The PDK used here is IHP SG13G2 with a modified .lib file: the timing, capacitance and power values were changed, while the .lef, .gds and wire RC files are unchanged. All results below are for the modified .lib, and differ from what the original PDK gives.

--- config.mk ---
export PLATFORM = ihp-sg13g2
export DESIGN_NAME = pipe_stage_chain
export DESIGN_NICKNAME = d
export VERILOG_FILES = /design/src/rtl/pipe_stage_chain.sv
export SDC_FILE = /design/constraint.sdc
export NUM_CORES = 1
export LEC_CHECK = 0
export ABC_AREA = 1
export BUFFER_PORTS_ARGS = -buffer_cell sg13g2_buf_2
export CORE_AREA = 35 35 260 151
export CTS_CLUSTER_SIZE = 8
export DETAILED_ROUTE_END_ITERATION = 7
export DIE_AREA = 0 0 295 186
export HOLD_SLACK_MARGIN = 0.12
export LIB_FILES = /design/modified/sg13g2_stdcell_typ_1p20V_25C.lib
export PLACE_DENSITY = 0.56
export REMOVE_ABC_BUFFERS = 1
export SLEW_MARGIN = 40
export SYNTH_ARGS = -nofsm -noshare
export SYNTH_HDL_FRONTEND = slang
export SYNTH_SLANG_ARGS = --single-unit
export TNS_END_PERCENT = 50
--- constraint.sdc ---
create_clock -name clk -period 1.9 [get_ports clk]
set_input_delay 0.57 -clock clk [delete_from_list [all_inputs] [get_ports clk]]
set_output_delay 0.57 -clock clk [all_outputs]
set_load 0.02 [all_outputs]
--- src/rtl/pipe_stage_chain.sv ---
// -----------------------------------------------------------------------------
// pipe_stage_chain
//
// Elastic register chain of DEPTH valid-tagged stages that sits between two
// datapath stages. Each stage accepts a beat whenever it is empty or its
// successor is accepting, so bubbles collapse while the output is stalled and
// a full chain streams at one beat per cycle. Beats leave in strict FIFO order.
// A registered occupancy count tracks the number of beats held.
//
// Optional feature (compile-time macro PIPE_SKID_EN):
//   defined   : a one-entry skid buffer sits in front of stage 0, in_ready is
//               a registered output (!skid_valid), and capacity is DEPTH+1.
//   undefined : no skid, in_ready is combinational through the ready chain,
//               and capacity is DEPTH.
//
// Parameters:
//   WORD_LENGTH  payload width per beat
//   DEPTH        number of register stages (1..16)
//   CNT_LENGTH   width of count, derived from DEPTH
//
// Ports:
//   clk        rising-edge clock
//   rst        synchronous active-low reset
//   flush      synchronous flush; drops held beats and the incoming beat
//   in_valid   upstream offers in_data
//   in_ready   chain accepts a beat this cycle
//   in_data    upstream payload
//   out_valid  last stage holds a valid beat (registered)
//   out_ready  downstream consumes the beat this cycle
//   out_data   payload of the last stage (registered)
//   count      registered number of valid beats held (skid included)
// -----------------------------------------------------------------------------
module pipe_stage_chain #(
  parameter  int WORD_LENGTH = 32,
  parameter  int DEPTH       = 4,
  localparam int CNT_LENGTH  = $clog2(DEPTH + 2)
) (
  input  logic                   clk,
  input  logic                   rst,
  input  logic                   flush,
  input  logic                   in_valid,
  output logic                   in_ready,
  input  logic [WORD_LENGTH-1:0] in_data,
  output logic                   out_valid,
  input  logic                   out_ready,
  output logic [WORD_LENGTH-1:0] out_data,
  output logic [CNT_LENGTH-1:0]  count
);

  logic [DEPTH-1:0]       r_v;
  logic [WORD_LENGTH-1:0] r_d [DEPTH];
  logic [CNT_LENGTH-1:0]  r_count;

  logic [DEPTH-1:0]       w_rdy;
  logic                   w_src_v;
  logic [WORD_LENGTH-1:0] w_src_d;
  logic                   w_in_xfer;
  logic                   w_out_xfer;

  // Stage i is ready when any stage from i to the end is empty, or the
  // downstream consumer is ready. Written in closed form so the ready bits do
  // not feed back into each other.
  // NOTE: every output of an always_comb gets a default before any condition,
  // so no path leaves it unassigned and no latch is inferred.
  always_comb begin
    for (int i = 0; i < DEPTH; i++) begin
      w_rdy[i] = out_ready;
      for (int j = i; j < DEPTH; j++) begin
        if (!r_v[j]) w_rdy[i] = 1'b1;
      end
    end
  end

`ifdef PIPE_SKID_EN
  logic                   r_skid_v;
  logic [WORD_LENGTH-1:0] r_skid_d;

  // A held skid beat always has priority into stage 0; while it is held the
  // input is closed, so there is never a competing input beat.
  assign in_ready  = !r_skid_v;
  assign w_src_v   = r_skid_v ? 1'b1     : in_valid;
  assign w_src_d   = r_skid_v ? r_skid_d : in_data;
  assign w_in_xfer = in_valid && in_ready;

  always_ff @(posedge clk) begin
    if (!rst) begin
      r_skid_v <= 1'b0;
      r_skid_d <= '0;
    end else if (flush) begin
      r_skid_v <= 1'b0;
    end else if (r_skid_v) begin
      // Skid drains into stage 0 as soon as stage 0 accepts.
      r_skid_v <= !w_rdy[0];
    end else if (w_in_xfer && !w_rdy[0]) begin
      // Stage 0 is blocked: park the accepted beat.
      r_skid_v <= 1'b1;
      r_skid_d <= in_data;
    end
  end
`else
  assign in_ready  = w_rdy[0];
  assign w_src_v   = in_valid;
  assign w_src_d   = in_data;
  assign w_in_xfer = in_valid && in_ready;
`endif

  assign w_out_xfer = r_v[DEPTH-1] && out_ready;

  // NOTE: sequential state uses non-blocking assignments so every stage
  // samples its predecessor's pre-edge value; blocking here would let a beat
  // ripple through several stages in one cycle.
  always_ff @(posedge clk) begin
    if (!rst) begin
      r_v     <= '0;
      r_count <= '0;
      // NOTE: payload registers are cleared on reset so out_data reads 0 after
      // reset; this is a small register chain, not a RAM, so the reset is cheap.
      for (int i = 0; i < DEPTH; i++) r_d[i] <= '0;
    end else if (flush) begin
      // Valid tags and count clear; payload is left as don't-care.
      r_v     <= '0;
      r_count <= '0;
    end else begin
      if (w_rdy[0]) begin
        r_v[0] <= w_src_v;
        r_d[0] <= w_src_d;
      end
      for (int i = 1; i < DEPTH; i++) begin
        if (w_rdy[i]) begin
          r_v[i] <= r_v[i-1];
          r_d[i] <= r_d[i-1];
        end
      end
      r_count <= r_count + CNT_LENGTH'(w_in_xfer) - CNT_LENGTH'(w_out_xfer);
    end
  end

  assign out_valid = r_v[DEPTH-1];
  assign out_data  = r_d[DEPTH-1];
  assign count     = r_count;

endmodule
--- ihp-sg13g2_excerpts/config.mk ---
# Some lines of ihp-sg13g2/config.mk
# A value set with ?= is a default, which the design's own settings replace.
export DONT_USE_CELLS += \
sg13g2_lgcp_1 \
sg13g2_sighold \
sg13g2_slgcp_1 \
sg13g2_dfrbp_2
export MIN_ROUTING_LAYER    ?= Metal2
export MAX_ROUTING_LAYER    ?= Metal5
--- ihp-sg13g2_excerpts/tech.lef ---
# Some lines of ihp-sg13g2/lef/sg13g2_tech.lef
LAYER Metal1
  TYPE ROUTING ;
  DIRECTION HORIZONTAL ;
  PITCH 0.42 ;
  WIDTH 0.16 ;
END Metal1
LAYER Metal2
  TYPE ROUTING ;
  DIRECTION VERTICAL ;
  PITCH 0.48 ;
  WIDTH 0.20 ;
END Metal2
LAYER Metal3
  TYPE ROUTING ;
  DIRECTION HORIZONTAL ;
  PITCH 0.42 ;
  WIDTH 0.20 ;
END Metal3
LAYER Metal4
  TYPE ROUTING ;
  DIRECTION VERTICAL ;
  PITCH 0.48 ;
  WIDTH 0.20 ;
END Metal4
LAYER Metal5
  TYPE ROUTING ;
  DIRECTION HORIZONTAL ;
  PITCH 0.42 ;
  WIDTH 0.20 ;
END Metal5
# Some lines of ihp-sg13g2/lef/sg13g2_stdcell.lef
SITE CoreSite
  CLASS CORE ;
  SIZE 0.48 BY 3.78 ;
END CoreSite
--- ihp-sg13g2_excerpts/setRC.tcl ---
# Some lines of ihp-sg13g2/setRC.tcl
# kohm/um and pF/um, for estimates until the routed wires are extracted.
set_layer_rc -layer Metal2 -resistance 2.53519E-03 -capacitance 1.69121E-04
set_layer_rc -layer Metal3 -resistance 1.54329E-03 -capacitance 1.82832E-04
set_layer_rc -layer Metal4 -resistance 6.31424E-04 -capacitance 1.66454E-04
set_layer_rc -layer Metal5 -resistance 6.84051E-04 -capacitance 8.57431E-05
set_wire_rc -signal -resistance 2.07259E-03 -capacitance 1.73072E-04
set_wire_rc -clock -resistance 2.48603E-03 -capacitance 1.44812E-04
--- ihp-sg13g2_excerpts/modified/cells.lib ---
/* Modified .lib (not the original IHP SG13G2 values) */
/* An excerpt, not the whole library; the values are the modified ones that the flow read. It holds,
   for a selection of cell families, the type with the most instances after synthesis (run 1). It
   also covers part of the worst setup path after layout (run 1). Some of that path's arcs have
   their delay table, with only the index points near the path's slews and loads. The other tables
   are samples, cut to their first index points. Other cells, attributes and tables are omitted. */
/* /design/modified/sg13g2_stdcell_typ_1p20V_25C.lib (modified) */
library (sg13g2_stdcell_typ_1p20V_25C) {
  delay_model : table_lookup;
  capacitive_load_unit (1,pf);
  leakage_power_unit : "1pW";
  time_unit : "1ns";
  voltage_unit : "1V";
  input_threshold_pct_fall : 50;
  input_threshold_pct_rise : 50;
  nom_voltage : 1.2;
  output_threshold_pct_fall : 50;
  output_threshold_pct_rise : 50;
  slew_lower_threshold_pct_fall : 20;
  slew_lower_threshold_pct_rise : 20;
  slew_upper_threshold_pct_fall : 80;
  slew_upper_threshold_pct_rise : 80;
  power_lut_template (POWER_7x7ds1) {
    variable_1 : input_transition_time;
    variable_2 : total_output_net_capacitance;
  }
  lu_table_template (TIMING_DELAY_7x7ds1) {
    variable_1 : input_net_transition;
    variable_2 : total_output_net_capacitance;
  }
  power_lut_template (passive_POWER_7x1ds1) {
    variable_1 : input_transition_time;
  }
  cell (sg13g2_a22oi_1) {
    area : 10.8486;
    cell_leakage_power : 273.564;
    pin (Y) {
      direction : "output";
      function : "!((A1*A2)+(B1*B2))";
      max_capacitance : 0.3;
      timing () {
        related_pin : "A1";
        timing_sense : negative_unate;
        timing_type : combinational;
        cell_rise (TIMING_DELAY_7x7ds1) {
          index_1 ("0.0186, 0.0966, 0.174");
          index_2 ("0.001, 0.0234");
          values ( \
            "0.0697571, 0.23936", \
            "0.105816, 0.282324", \
            "0.127259, 0.318087" \
          );
        }
      }
      internal_power () {
        related_pin : "B2";
        rise_power (POWER_7x7ds1) {
          index_1 ("0.0186, 0.0966, 0.174");
          index_2 ("0.001, 0.0234");
          values ( \
            "0.00281697, 0.00308297", \
            "0.0025287, 0.00283682", \
            "0.00258575, 0.00281569" \
          );
        }
      }
    }
    pin (A1) {
      direction : "input";
      capacitance : 0.00270014;
    }
    pin (A2) {
      direction : "input";
      capacitance : 0.00269325;
    }
    pin (B1) {
      direction : "input";
      capacitance : 0.00264295;
    }
    pin (B2) {
      direction : "input";
      capacitance : 0.00262339;
    }
  }
  cell (sg13g2_buf_2) {
    area : 9.072;
    cell_leakage_power : 261.425;
    pin (X) {
      direction : "output";
      function : "A";
      max_capacitance : 0.6;
      timing () {
        related_pin : "A";
        timing_sense : positive_unate;
        timing_type : combinational;
        cell_fall (TIMING_DELAY_7x7ds1) {
          index_1 ("0.0186, 0.0966, 0.174");
          index_2 ("0.001, 0.0468");
          values ( \
            "0.0714258, 0.143405", \
            "0.113875, 0.187374", \
            "0.141783, 0.217511" \
          );
        }
      }
    }
    pin (A) {
      direction : "input";
      capacitance : 0.0024621;
    }
  }
  cell (sg13g2_dfrbpq_1) {
    area : 48.9888;
    cell_leakage_power : 857.667;
    pin (Q) {
      direction : "output";
      function : "IQ";
      max_capacitance : 0.3;
      timing () {
        related_pin : "CLK";
        timing_sense : non_unate;
        timing_type : rising_edge;
        cell_rise (TIMING_DELAY_7x7ds1) {
          index_1 ("0.0186, 0.0966");
          index_2 ("0.001, 0.0234");
          values ( \
            "0.132865, 0.188323", \
            "0.164801, 0.220747" \
          );
        }
      }
    }
    pin (CLK) {
      direction : "input";
      capacitance : 0.00199417;
      internal_power () {
        rise_power (passive_POWER_7x1ds1) {
          index_1 ("0.0186, 0.0966");
          values ( \
            "0.0112677, 0.0108737" \
          );
        }
      }
    }
    pin (D) {
      direction : "input";
      capacitance : 0.00102213;
    }
    pin (RESET_B) {
      direction : "input";
      capacitance : 0.0036624;
    }
    ff (IQ,IQN) {
      clear : "RESET_B'";
      clocked_on : "CLK";
      next_state : "D";
    }
  }
  cell (sg13g2_inv_1) {
    area : 5.4432;
    cell_leakage_power : 115.926;
    pin (Y) {
      direction : "output";
      function : "!(A)";
      max_capacitance : 0.3;
      timing () {
        related_pin : "A";
        timing_sense : negative_unate;
        timing_type : combinational;
        cell_fall (TIMING_DELAY_7x7ds1) {
          index_1 ("0.0186, 0.0966, 0.174");
          index_2 ("0.001, 0.0234");
          values ( \
            "0.020878, 0.0757556", \
            "0.0416684, 0.123743", \
            "0.0529271, 0.15949" \
          );
        }
      }
      internal_power () {
        related_pin : "A";
        rise_power (POWER_7x7ds1) {
          index_1 ("0.0186, 0.0966, 0.174");
          index_2 ("0.001, 0.0234");
          values ( \
            "0.0018676, 0.00240161", \
            "0.00186704, 0.00210435", \
            "0.00209272, 0.00203583" \
          );
        }
      }
    }
    pin (A) {
      direction : "input";
      capacitance : 0.00197854;
    }
  }
  cell (sg13g2_inv_4) {
    area : 10.8864;
    pin (Y) {
      direction : "output";
      function : "!(A)";
      max_capacitance : 1.2;
      timing () {
        related_pin : "A";
        timing_sense : negative_unate;
        timing_type : combinational;
        cell_fall (TIMING_DELAY_7x7ds1) {
          index_1 ("0.0186, 0.0966, 0.174");
          index_2 ("0.001, 0.0936, 0.156");
          values ( \
            "0.0170778, 0.07572, 0.11229", \
            "0.0335793, 0.123561, 0.163344", \
            "0.0419306, 0.159208, 0.206185" \
          );
        }
      }
    }
    pin (A) {
      direction : "input";
      capacitance : 0.00774256;
    }
  }
  cell (sg13g2_nor2_2) {
    area : 10.8864;
    cell_leakage_power : 361.577;
    pin (Y) {
      direction : "output";
      function : "!(A+B)";
      max_capacitance : 0.3;
      timing () {
        related_pin : "A";
        timing_sense : negative_unate;
        timing_type : combinational;
        cell_rise (TIMING_DELAY_7x7ds1) {
          index_1 ("0.0186, 0.0966");
          index_2 ("0.001, 0.0234, 0.039");
          values ( \
            "0.0319096, 0.0860244, 0.122764", \
            "0.0508098, 0.110887, 0.148271" \
          );
        }
      }
    }
    pin (A) {
      direction : "input";
      capacitance : 0.00539709;
    }
    pin (B) {
      direction : "input";
      capacitance : 0.00521202;
    }
  }
  cell (sg13g2_tiehi) {
    area : 7.2576;
    cell_leakage_power : 77.8086;
    pin (L_HI) {
      direction : "output";
      function : "1";
    }
  }
  cell (sg13g2_xor2_1) {
    area : 14.5152;
    cell_leakage_power : 218.084;
    pin (X) {
      direction : "output";
      function : "(A^B)";
      max_capacitance : 0.3;
      timing () {
        related_pin : "A";
        timing_sense : non_unate;
        timing_type : combinational;
        cell_rise (TIMING_DELAY_7x7ds1) {
          index_1 ("0.0186, 0.0966, 0.174");
          index_2 ("0.001, 0.0234");
          values ( \
            "0.0792804, 0.2574", \
            "0.117908, 0.302085", \
            "0.141548, 0.339701" \
          );
        }
      }
    }
    pin (A) {
      direction : "input";
      capacitance : 0.00419405;
    }
    pin (B) {
      direction : "input";
      capacitance : 0.003749;
    }
  }
}
The following results are with the modified .lib, not the original.
# Cells and area after synthesis (run 1), for the excerpt's cell types
[synth_cell_usage] cell="inv_1" count=140 area_um2=762.0
[synth_cell_usage] cell="dfrbpq_1" count=135 area_um2=6613.5
[synth_cell_usage] cell="a22oi_1" count=128 area_um2=1388.6
[synth_cell_usage] cell="nor2_2" count=11 area_um2=119.8
[synth_cell_usage] cell="buf_2" count=9 area_um2=81.6
[synth_cell_usage] cell="inv_4" count=3 area_um2=32.7
[synth_cell_usage] cell="xor2_1" count=1 area_um2=14.5
[synth_cell_usage] cell="tiehi" count=1 area_um2=7.3
[synth_cell_usage] cell="other types (9)" count=41 area_um2=493.5
[synth_cell_usage] cell="total" count=469 area_um2=9513.5

# Slew, load and delay along the final worst setup path (run 1)
# Loads are pin plus wire capacitance. Wire resistance can move a delay away from a plain table lookup.
[layout_launch] path_type="in2out" port_arrival_ns=0.5700
[layout_arcs] cell="buf_2" pins="A -> X" edge_in_out="fall -> fall" wire_delay_in_ns=0.0001 input_slew_ns=0.0001 fanout=2 load_cap_pF=0.0088 cell_delay_ns=0.0736
[layout_arcs] cell="nor2_2" pins="A -> Y" edge_in_out="fall -> rise" wire_delay_in_ns=0.0001 input_slew_ns=0.0301 fanout=2 load_cap_pF=0.0175 cell_delay_ns=0.0750
[layout_arcs] cell="inv_4" pins="A -> Y" edge_in_out="rise -> fall" wire_delay_in_ns=0.0003 input_slew_ns=0.0705 fanout=3 load_cap_pF=0.0143 cell_delay_ns=0.0394
[layout_arcs] cell="nor4_2" pins="D -> Y" edge_in_out="fall -> rise" wire_delay_in_ns=0.0000 input_slew_ns=0.0262 fanout=3 load_cap_pF=0.0152 cell_delay_ns=0.1222
[layout_arcs] cell="inv_1" pins="A -> Y" edge_in_out="rise -> fall" wire_delay_in_ns=0.0002 input_slew_ns=0.1483 fanout=2 load_cap_pF=0.0064 cell_delay_ns=0.0729
[layout_arcs] cell="buf_2" pins="A -> X" edge_in_out="fall -> fall" wire_delay_in_ns=0.0000 input_slew_ns=0.0499 fanout=1 load_cap_pF=0.0247 cell_delay_ns=0.1257
[layout_capture] arrival_ns=1.0800 t_required_ns=1.3300 path_slack_ns=0.2500

The following results are with the modified .lib, not the original.
==> summary.md, run 1 <==
| Metric | Value |
|---|---|
| Status | finished, violations left |
| Failing checks | max-fanout violations |
| Max Clock Freq | 606.1 MHz |
| Vias in the first global route | 3995 |
| Hold buffers post-CTS | 0 |
| Cell variety after synth | 17 |
| Cts repair resizes | 0 |
| Initial antenna violation count | 0 |
| Slew headroom | 0.9000 |
| Pwr Total | 0.007144 W |
| Die H | 186 um |
| Ant. Diodes | 0 |
| Fillers | 1420 |
| Seq/Total Area, Yosys | 0.6952 |
| DR top layer | Metal4 |
| CTS sink cnt | 135 |
| Total track usage | 0.04459 |
| H-tree levels | 5 |
| Post-DP HPWL | 13630 um |
| Setup TNS | 0 ps |
| Max-fanout violation count | 1 |
| Peak VDD IR | 0.004433 V |
| Post-layout nets | 784 |
| Slew Viols, Final | 0 |
| Bufs and invs on worst path | 4 |
| WL Metal2 | 10110 um |
| Pwr/cell area | 561.2 mW/mm^2 |
| CP Launch Type | input port |
| Crit share post-route | 0.8684 |
| Num CTS Buffers | 49 |
| Routability cong. | 0.4938 |
| Actual slew at the worst max-slew pin | 250.7 ps |
| Die Wd | 295 um |
| Metal4 WL | 76 um |
| DRT iter0 DRCs | 104 |
| Max incr delay on CP | 130 ps |
| R2R Path Start | r_v[3] |
| Hold Path Sink | r_d[1][15] |
| Fin crit period | 1650 ps |
| Critical Path RT | 1330 ps |
| CTS tree | built |
| Clk Tree Root Cell | buf_8 |
| Final hold vios | 0 |
| Port bufs | 73 |
| Top Ports | 74 |
| Critical path's top delay family | buffers and inverters |
| Starting Density | 0.3865 |
| Proportion of layout cells with a drive suffix above 1 | 0.1955 |
| Max-cap viol count | 0 |
| Detailed Routing Iterations Pass 1 | 4 |
| RSZ-0062 raised after global routing | no |
| Yosys warnings | 1 |
| Worst hold start | r_d[1][15] |
| Pre-CTS setup slack | 154.9 ps |
| Critical-path maximum fanout | 3 |
| Hold Crit Class | reg2reg |
| Largest net degree at the start of global routing | 17 |
| Tapcell Cnt | 0 |
| Hold path cells | 2 |
| Most used cell, CP | buf_2 |
| Die ar. | 0.05487 sq mm |
| Number of vias per cell | 4.928 |
| Synth Instances | 469 |
| Synthesized area | 0.009518 sq mm |
| CORE AREA | 0.02463 sq mm |
| Skew final | 8.883 ps |
| Setup violations, final | 0 |
| Area delta synth->final | 33.72% |
| Routed wl Metal3 | 7881 um |
| Via Count | 3706 |
| Syn Area/Cell | 20.29 sq um |
| CP Data Arrival Time | 1080 ps |
| Max clock buf depth | 3 |
| Worst r2r path cells | 10 |
| Slowest CP cell | buf_2 |
| GRT overflow | 0 |
| Residual DRC | 0 |
| Multi-input logic area | 0.001733 sq mm |
| Sequential Area | 0.006613 sq mm |
| First-pass GRT wire length | 27680 um |
| DR WL/cell | 24.03 um |
| Post-DRT Antenna Nets | 0 |
| #FFs+latches synth | 135 |
| Worst r2r dst | r_d[0][16] |
| Floorplan row count | 29 |
| Capturing element type of the critical path | output pin |
| Kind of critical path | in2out |
| Post-CTS Setup Inserts | 0 |
| R2R Setup Slk | 620 ps |
| Leakage | 1133 nW |
| Worst-path clk slew | 30 ps |
| Final Worst Setup Slack | 250.0 ps |
| Worst skew pair latency | 430 ps |
| CP cell instances | buf_2 > nor2_2 > inv_4 > nor4_2 > inv_1 > buf_2 |
| Total wire length | 18070 um |
[worst register-to-register path: stages (launching register included)]
cell      delay [ps]
dfrbpq_1         160
inv_4             30
nor2_2            70
inv_4             40
nor4_2           120
nor2_2           110
nor2_2           160
buf_8            160
buf_2            170
a22oi_1          110
inv_1             50
[per-stage QoR]
stage / hold WS [ps] / utilization / cell area [sq um] / instances
after floorplan: 266.0 / - / 10140 / 578
after global placement: 274.8 / 0.4537 / 11170 / 696
after detailed placement: 280.3 / 0.4537 / 11170 / 696
after CTS: 283.8 / 0.5169 / 12730 / 752
after global routing: 302.3 / 0.5169 / 12730 / 752
final: 286.6 / 0.5169 / 12730 / 752
[report_power, final]
group	internal, W	switching (W)
combinational	0.0000717	0.000134
clock	0.00193	0.000913
sequential	0.00406	0.0000351
total	0.00606	0.00108
[layout make-up]
class,count,area share
inverters,145,0.06358
flip-flops and latches,135,0.5196
multi-input cells,163,0.1361
tie cells,135,0.07698
repair buffers,118,0.08154
clock buffers,56,0.1222
[per-layer routing]
layer / track usage / vias to the layer above
Metal1: - / 2092
Metal2: 0.1095 / 1586
Metal3: 0.07266 / 28
Metal4: 0 / 0
Metal5: 0 / -
[sequential cells by signal (all words and copies together) (netlist names)]
register,flops
count,3
r_d,128
r_v,4
[cell families (layout without fill, tap and decap cells)]
group,after synthesis,after routing,share of synthesized area
buf+inv,170,319,0.1224
other cells,1,135,0.0007629
xor+xnor,1,1,0.001526
simple gates,30,30,0.03032
compound gates,132,132,0.1498
flops,135,135,0.6952
[layout by cell type, fill, tap and decap left out]
cell	count
nor2_1	9
dfrbpq_1	135
a21oi_1	4
buf_4	1
a22oi_1	128
nor2_2	11
buf_1	44
nor2b_1	2
nor4_2	1
inv_1	140
inv_2	2
xor2_1	1
tiehi	135
buf_8	35
buf_16	16
nor3_1	7
buf_2	78
inv_4	3
[worst max path at each step]
stage               from  cells past startpoint    endpoint
2_1_floorplan        rst                      7   r_d[0][0]
4_1_cts        out_ready                      6    in_ready
5_1_grt           r_v[3]                      6    in_ready
3_3_place_gp   out_ready                     10   r_d[0][9]
3_5_place_dp         rst                      9  r_d[0][31]
6_report       out_ready                      6    in_ready
[synth_stat cells, drive strengths merged]
master	n	area, sq um
nor2	20	185.1
inv	145	809.2
buf	25	355.6
nor3	7	63.50
nor4	1	21.77
xor2	1	14.52
a22oi	128	1389
tiehi	1	7.258
dfrbpq	135	6613
nor2b	2	18.14
a21oi	4	36.29
No activity file was read; power rests on OpenSTA's default activity.
==> run 2, diff against run 1 <==
Settings changed: SETUP_SLACK_MARGIN set to 0.3.
Clock period 1.9 ns to 2.1 ns, I/O delays scaled along.
The following results are with the modified .lib, not the original.
==> summary.md, run 2 (same netlist as run 1, synthesis figures left out) <==
| Metric | Value |
|---|---|
| Status | finished, violations left |
| Failing checks | max-fanout violations |
| H-tree levels | 5 (unchanged) |
| CP cell instances | buf_2 > nor2_2 > inv_4 > nor4_2 > inv_2 > buf_8 |
| Hold Crit Class | reg2reg |
| Floorplan row count | 29 (unchanged) |
| R2R Setup Slk | 700 ps (+80 ps) |
| Layout Utilization | 0.5167 (about the same) |
| Max-cap viol count | 0 (unchanged) |
| Actual slew at the worst max-slew pin | 234.7 ps (-15.92 ps) |
| Critical-path maximum fanout | 3 (unchanged) |
| Die H | 186 um (unchanged) |
| Max clock buf depth | 3 (unchanged) |
| Hold Path Sink | r_d[3][29] |
| Worst-path clk slew | 20 ps (about the same) |
| Die ar. | 0.05487 sq mm (unchanged) |
| Setup TNS | 0 ps (unchanged) |
| Max incr delay on CP | 140 ps (about the same) |
| Skew final | 4.721 ps (-4.162 ps) |
| Hold path cells | 2 (unchanged) |
| Max Clock Freq | 568.4 MHz |
| Top Ports | 74 (unchanged) |
| DR WL/cell | 23.80 um (-0.94%) |
| DRT iter0 DRCs | 101 (-2.9%) |
| Total track usage | 0.04442 (-0.0001740) |
| Post-DRT Antenna Nets | 0 (unchanged) |
| Clk Tree Root Cell | buf_8 |
| Setup violations, final | 0 (unchanged) |
| R2R Path Start | r_v[3] |
| Total wire length | 17930 um (-0.81%) |
| Placement Cell Area | 0.01115 sq mm (-0.24%) |
| Port bufs | 73 (unchanged) |
| Post-route cell area | 0.01272 sq mm (about the same) |
| Critical Path RT | 1470 ps (+140 ps) |
| Peak VDD IR | 0.004665 V (+5.2%) |
| Vias in the first global route | 4028 (+0.83%) |
| Post-layout nets | 785 (+0.13%) |
| Worst hold start | r_d[3][29] |
| Ant. Diodes | 0 (unchanged) |
| Initial antenna violation count | 0 (unchanged) |
| Post-DP HPWL | 13680 um (+0.34%) |
| Most frequent cells in the layout | inv_1 (139), dfrbpq_1 (135), tiehi (135), a22oi_1 (128), buf_2 (76) |
| Slowest CP cell | nor4_2 |
| Hold buffers post-CTS | 0 (unchanged) |
| Max-fanout violation count | 1 (unchanged) |
| Routability cong. | 0.4969 (+0.63%) |
| Max FFs per register | 128 (unchanged) |
| Detailed Routing Iterations Pass 1 | 4 (unchanged) |
| Pre-CTS setup slack | 287.1 ps (+132.1 ps) |
| Slew headroom | 0.9064 (+0.006351) |
| Area delta synth->final | 33.68% (about the same) |
| Largest net degree at the start of global routing | 17 (unchanged) |
| Most common cell after layout, fill and taps aside | inv_1 |
| Pwr/cell area | 506.2 mW/mm^2 (-9.8%) |
| Proportion of layout cells with a drive suffix above 1 | 0.1939 (-0.001588) |
| CTS sink cnt | 135 (unchanged) |
| CORE AREA | 0.02463 sq mm (unchanged) |
| Number of vias per cell | 4.883 (-0.91%) |
| Num CTS Buffers | 49 (unchanged) |
| Kind of critical path | in2out |
| Final hold vios | 0 (unchanged) |
| Via Count | 3677 (-0.78%) |
| Worst skew pair latency | 430 ps (about the same) |
| Leakage | 1145 nW (+1.1%) |
| Fin crit period | 1759 ps |
| Crit share post-route | 0.8378 |
| Slew Viols, Final | 0 (unchanged) |
| GRT overflow | 0 (unchanged) |
| Worst r2r path cells | 10 (unchanged) |
| Tapcell Cnt | 0 (unchanged) |
| CP Launch Type | input port |
| RSZ-0062 raised after global routing | no |
| CP Data Arrival Time | 1130 ps (+50 ps) |
| Die Wd | 295 um (unchanged) |
| Starting Density | 0.3865 (unchanged) |
| Final Worst Setup Slack | 340.7 ps (+90.74 ps) |
| CTS tree | built |
| Worst r2r dst | r_d[0][9] |
| Capturing element type of the critical path | output pin |
| Residual DRC | 0 (unchanged) |
| Top reg by flops | r_d |
| First-pass GRT wire length | 27410 um (-0.99%) |
run 2: cell types whose count changed in the layout (fill, tap and decap cells not counted):
cell / previous run / this run
buf_1: 44 / 47
buf_8: 35 / 34
inv_2: 2 / 3
buf_2: 78 / 76
inv_1: 140 / 139
buf_4: 1 / 2
run 2: stage by stage:
step                hold WS (ps)  std cells  power (W)
floorplan                  266.0        578   0.003824
global placement           276.1        696   0.003918
detailed placement         280.8        696   0.003921
CTS                        286.5        753   0.006480
global route               296.0        753   0.006641
finish                     286.1        753   0.006441
run 2: worst max-delay path, delay by kind of cell:
| family | cells | cell delay, ps |
|---|---|---|
| buffers and inverters | 4 | 280 |
| and+or+nand+nor | 2 | 220 |
run 2: how the worst max path moves through the flow:
| stage | slack, ps | startpoint | depth (start not counted) | endpoint |
|---|---|---|---|---|
| after detailed placement | 290 | out_ready | 10 | r_d[0][17] |
| after global placement | 280 | out_ready | 10 | r_d[0][12] |
| after global routing | 300 | out_ready | 6 | in_ready |
| after floorplan | 520 | out_ready | 4 | in_ready |
| after CTS | 310 | out_ready | 6 | in_ready |
| final | 340 | out_ready | 6 | in_ready |
run 2: metal layers:
| layer | global-route usage | wire, um | vias to the layer above |
|---|---|---|---|
| Metal2 | 0.1082 | 9967 | 1564 |
| Metal1 | - | - | 2095 |
| Metal3 | 0.07310 | 7882 | 18 |
| Metal4 | 0 | 75 | 0 |
| Metal5 | 0 | 0 | - |
run 2: power breakdown:
part	switching (W)	internal, W
Combinational	0.000120	0.0000626
Sequential	0.0000314	0.00368
Clock	0.000808	0.00174
Total	0.000959	0.00548
run 2: repair_timing:
action                     4_1_cts  5_1_grt
setup endpoints to repair        1        1
pin swaps                        1        0
resized for setup                0        2
setup buffers                    1        0
gates cloned                     0        0
run 2: cell type report:
type                       instances  area [sq um]
clock buffer                      56          1555
fill                            1384         11900
inverter                         145         811.0
multi-input combinational        163          1733
sequential                       135          6613
tie                              135         979.8
timing repair buffer             119          1032
==> run 3, diff against run 2 <==
Settings changed: ABC_AREA 1 to 0, CORE_AREA 35 35 260 151 to 35 35 281 162, DIE_AREA 0 0 295 186 to 0 0 316 197, PLACE_DENSITY 0.56 to 0.55.
Clock period 2.1 ns to 1.7 ns, I/O delays scaled along.
The following results are with the modified .lib, not the original.
==> summary.md, run 3 <==
| Metric | Value |
|---|---|
| Post-layout nets | 948 (+21%) |
| Max clock buf depth | 3 (unchanged) |
| Clk Tree Root Cell | buf_8 |
| Max-fanout violation count | 1 (unchanged) |
| Count leader, synth | dfrbpq_1 |
| Worst skew pair latency | 420 ps (about the same) |
| Synth Instances | 612 (+30%) |
| Critical-path maximum fanout | 2 (-1) |
| #FFs+latches synth | 135 (unchanged) |
| Proportion of layout cells with a drive suffix above 1 | 0.2369 (+0.04301) |
| Setup violations, final | 0 (unchanged) |
| Skew final | 5.852 ps (+1.131 ps) |
| Port bufs | 73 (unchanged) |
| Slew headroom | 0.9129 (+0.006494) |
| Max Clock Freq | 711.3 MHz |
| Critical Path RT | 1190 ps (-280 ps) |
| Most frequent cells in the layout | tiehi (135), dfrbpq_1 (132), o21ai_1 (128), buf_2 (84), nand2_1 (73) |
| Detailed Routing Iterations Pass 1 | 4 (unchanged) |
| Actual slew at the worst max-slew pin | 218.5 ps (-16.28 ps) |
| DR WL/cell | 22.58 um (-5.2%) |
| Area delta synth->final | 28.04% |
| Seq/Total Area, Yosys | 0.5800 (-0.1151) |
| Worst-path clk slew | 30 ps (about the same) |
| Worst hold start | r_d[0][19] |
| Ys flop type | dfrbpq_1 |
| Capturing element type of the critical path | output pin |
| Hold buffers post-CTS | 0 (unchanged) |
| Ant. Diodes | 0 (unchanged) |
| Area share of the largest cell type after synthesis | 0.5800 (-0.1151) |
| DRT iter0 DRCs | 168 (+66%) |
| Pwr Total | 0.008020 W (+25%) |
| Post-DP HPWL | 15710 um (+15%) |
| Sequential Area | 0.006619 sq mm (about the same) |
| Slew Viols, Final | 0 (unchanged) |
| Placement Cell Area | 0.01298 sq mm (+16%) |
| Cell variety after synth | 29 (+12) |
| CP startpoint | r_v[3] |
| Starting Density | 0.3835 (-0.002986) |
| CORE AREA | 0.02973 sq mm (+21%) |
| Max incr delay on CP | 150 ps (about the same) |
| Final hold vios | 0 (unchanged) |
| Bufs and invs on worst path | 2 (-2) |
| Yosys warnings | 1 (unchanged) |
| Initial antenna violation count | 0 (unchanged) |
| Failing checks | max-fanout violations |
| Largest net degree at the start of global routing | 17 (unchanged) |
| Most instantiated cells after synthesis | dfrbpq_1 (135), o21ai_1 (128), nand2_1 (73) |
| Crit share post-route | 0.8270 |
| Hold slack | 251.4 ps (-34.63 ps) |
| Fillers | 1752 (+27%) |
| Die Wd | 316 um (+7.1%) |
| Critical path's top delay family | simple AND/OR/NAND/NOR gates |
| RSZ-0062 raised after global routing | yes |
| Leakage | 1433 nW (+25%) |
| First-pass GRT wire length | 32090 um (+17%) |
| Pwr/cell area | 549.4 mW/mm^2 (+8.5%) |
| Multi-input logic area | 0.003660 sq mm (+110%) |
| Total wire length | 20680 um (+15%) |
| Via Count | 4574 (+24%) |
| Synthesized area | 0.01140 sq mm (+20%) |
| CTS tree | built |
| Post-DRT Antenna Nets | 0 (unchanged) |
| Number of vias per cell | 4.993 (+2.3%) |
| Most common cell after layout, fill and taps aside | tiehi |
| Residual DRC | 0 (unchanged) |
| Area contributors post-synth | dfrbpq_1 (58%), o21ai_1 (10%), nand2_2 (5.3%), nand2_1 (4.6%), nand3b_1 (3.7%) |
| Status | finished, violations left |
| Max FFs per register | 128 (unchanged) |
| Syn Area/Cell | 18.63 sq um (-8.2%) |
| Top reg by flops | r_d |
| GRT overflow | 0 (unchanged) |
| Die H | 197 um (+5.9%) |
| Total track usage | 0.04421 (-0.0002012) |
| Vias in the first global route | 4877 (+21%) |
| R2R Path Start | r_v[1] |
| CP Launch Type | flip-flop |
| Kind of critical path | reg2out |
| CP Data Arrival Time | 900 ps (-230 ps) |
| Num CTS Buffers | 49 (unchanged) |
| Post-route cell area | 0.01460 sq mm (+15%) |
| Fin crit period | 1406 ps |
| Hold Crit Class | reg2reg |
| CP cell instances | nor2b_2 > and3_1 > inv_4 > buf_8 |
| Slowest CP cell | dfrbpq_2 |
| Floorplan row count | 32 (+10%) |
| Routability cong. | 0.4842 (-2.6%) |
| Die ar. | 0.06225 sq mm (+13%) |
| Max-cap viol count | 0 (unchanged) |
| CTS sink cnt | 135 (unchanged) |
| Synth area leader | dfrbpq_1 |
| Top Ports | 74 (unchanged) |
| H-tree levels | 5 (unchanged) |
| Peak VDD IR | 0.01568 V (+240%) |
| Tapcell Cnt | 0 (unchanged) |
run 3: cell types whose count changed after synthesis, moves of 5 or more:
| cell | delta |
|---|---|
| inv_1 | -103 |
| buf_1 | +14 |
| nand2_1 | +73 |
| o21ai_1 | +128 |
| nand3_1 | +36 |
| a22oi_1 | -128 |
| buf_8 | +9 |
| nand2_2 | +56 |
| nand3b_1 | +33 |
| nor2_2 | -11 |
| buf_2 | -5 |
| a21oi_1 | +31 |
| buf_16 | +6 |
run 3: power by group:
group,switching [W],total [W],internal (W)
registers,0.0000334,0.00454,0.00451
clock network,0.00106,0.00321,0.00215
logic,0.000167,0.000269,0.000102
run 3: area by class of cell:
type / count / share of cell area
Clock buffer: 56 / 0.1065
Sequential cell: 135 / 0.4534
Tie cell: 135 / 0.06711
Inverter: 38 / 0.01454
Multi-Input combinational cell: 388 / 0.2507
Timing Repair Buffer: 164 / 0.1078
run 3: cell families (layout without fill, tap and decap cells):
logic type	after synthesis	after routing	share of synthesized area
mux	1	1	0.001591
buf+inv	88	258	0.09850
xor+xnor	1	1	0.001273
compound gates	168	168	0.1357
other cells	1	135	0.0006365
simple gates	218	218	0.1822
flops	135	135	0.5800
run 3: worst paths after layout:
check	endpoint	slack (ps)	cells past startpoint
max reg2reg	r_d[0][17]	410	8
min reg2reg	r_d[1][19]	250	2
max	in_ready	290	4
min	r_d[1][19]	250	2
run 3: per-stage QoR:
step	instances	utilization	TNS [ps]	setup slack, ps
detailed placement	855	0.4367	-25.88	-11.82
global route	916	0.4911	0	232.9
global placement	853	0.4362	0	83.27
floorplan	696	-	-35290	-504.1
CTS	915	0.4906	0	264.0
finish	916	0.4911	0	294.0
run 3: worst register-to-register path, delay by kind of cell, from the launching register on:
kind	cells	stage delay, ps
flip-flops	1	160
AO/OA/AOI/OAI	1	100
AND/OR/NAND/NOR	3	280
buffers and inverters	4	640
run 3: what timing repair did:
item / in CTS / in global routing
resized for setup: 4 / 4
pin swaps: 1 / 1
setup endpoints to repair: 1 / 14
setup buffers: 4 / 1
run 3: layer usage:
layer   track usage  routed length (um)
Metal5            0                   0
Metal4            0                  19
Metal3      0.07129                8711
Metal2       0.1091               11950
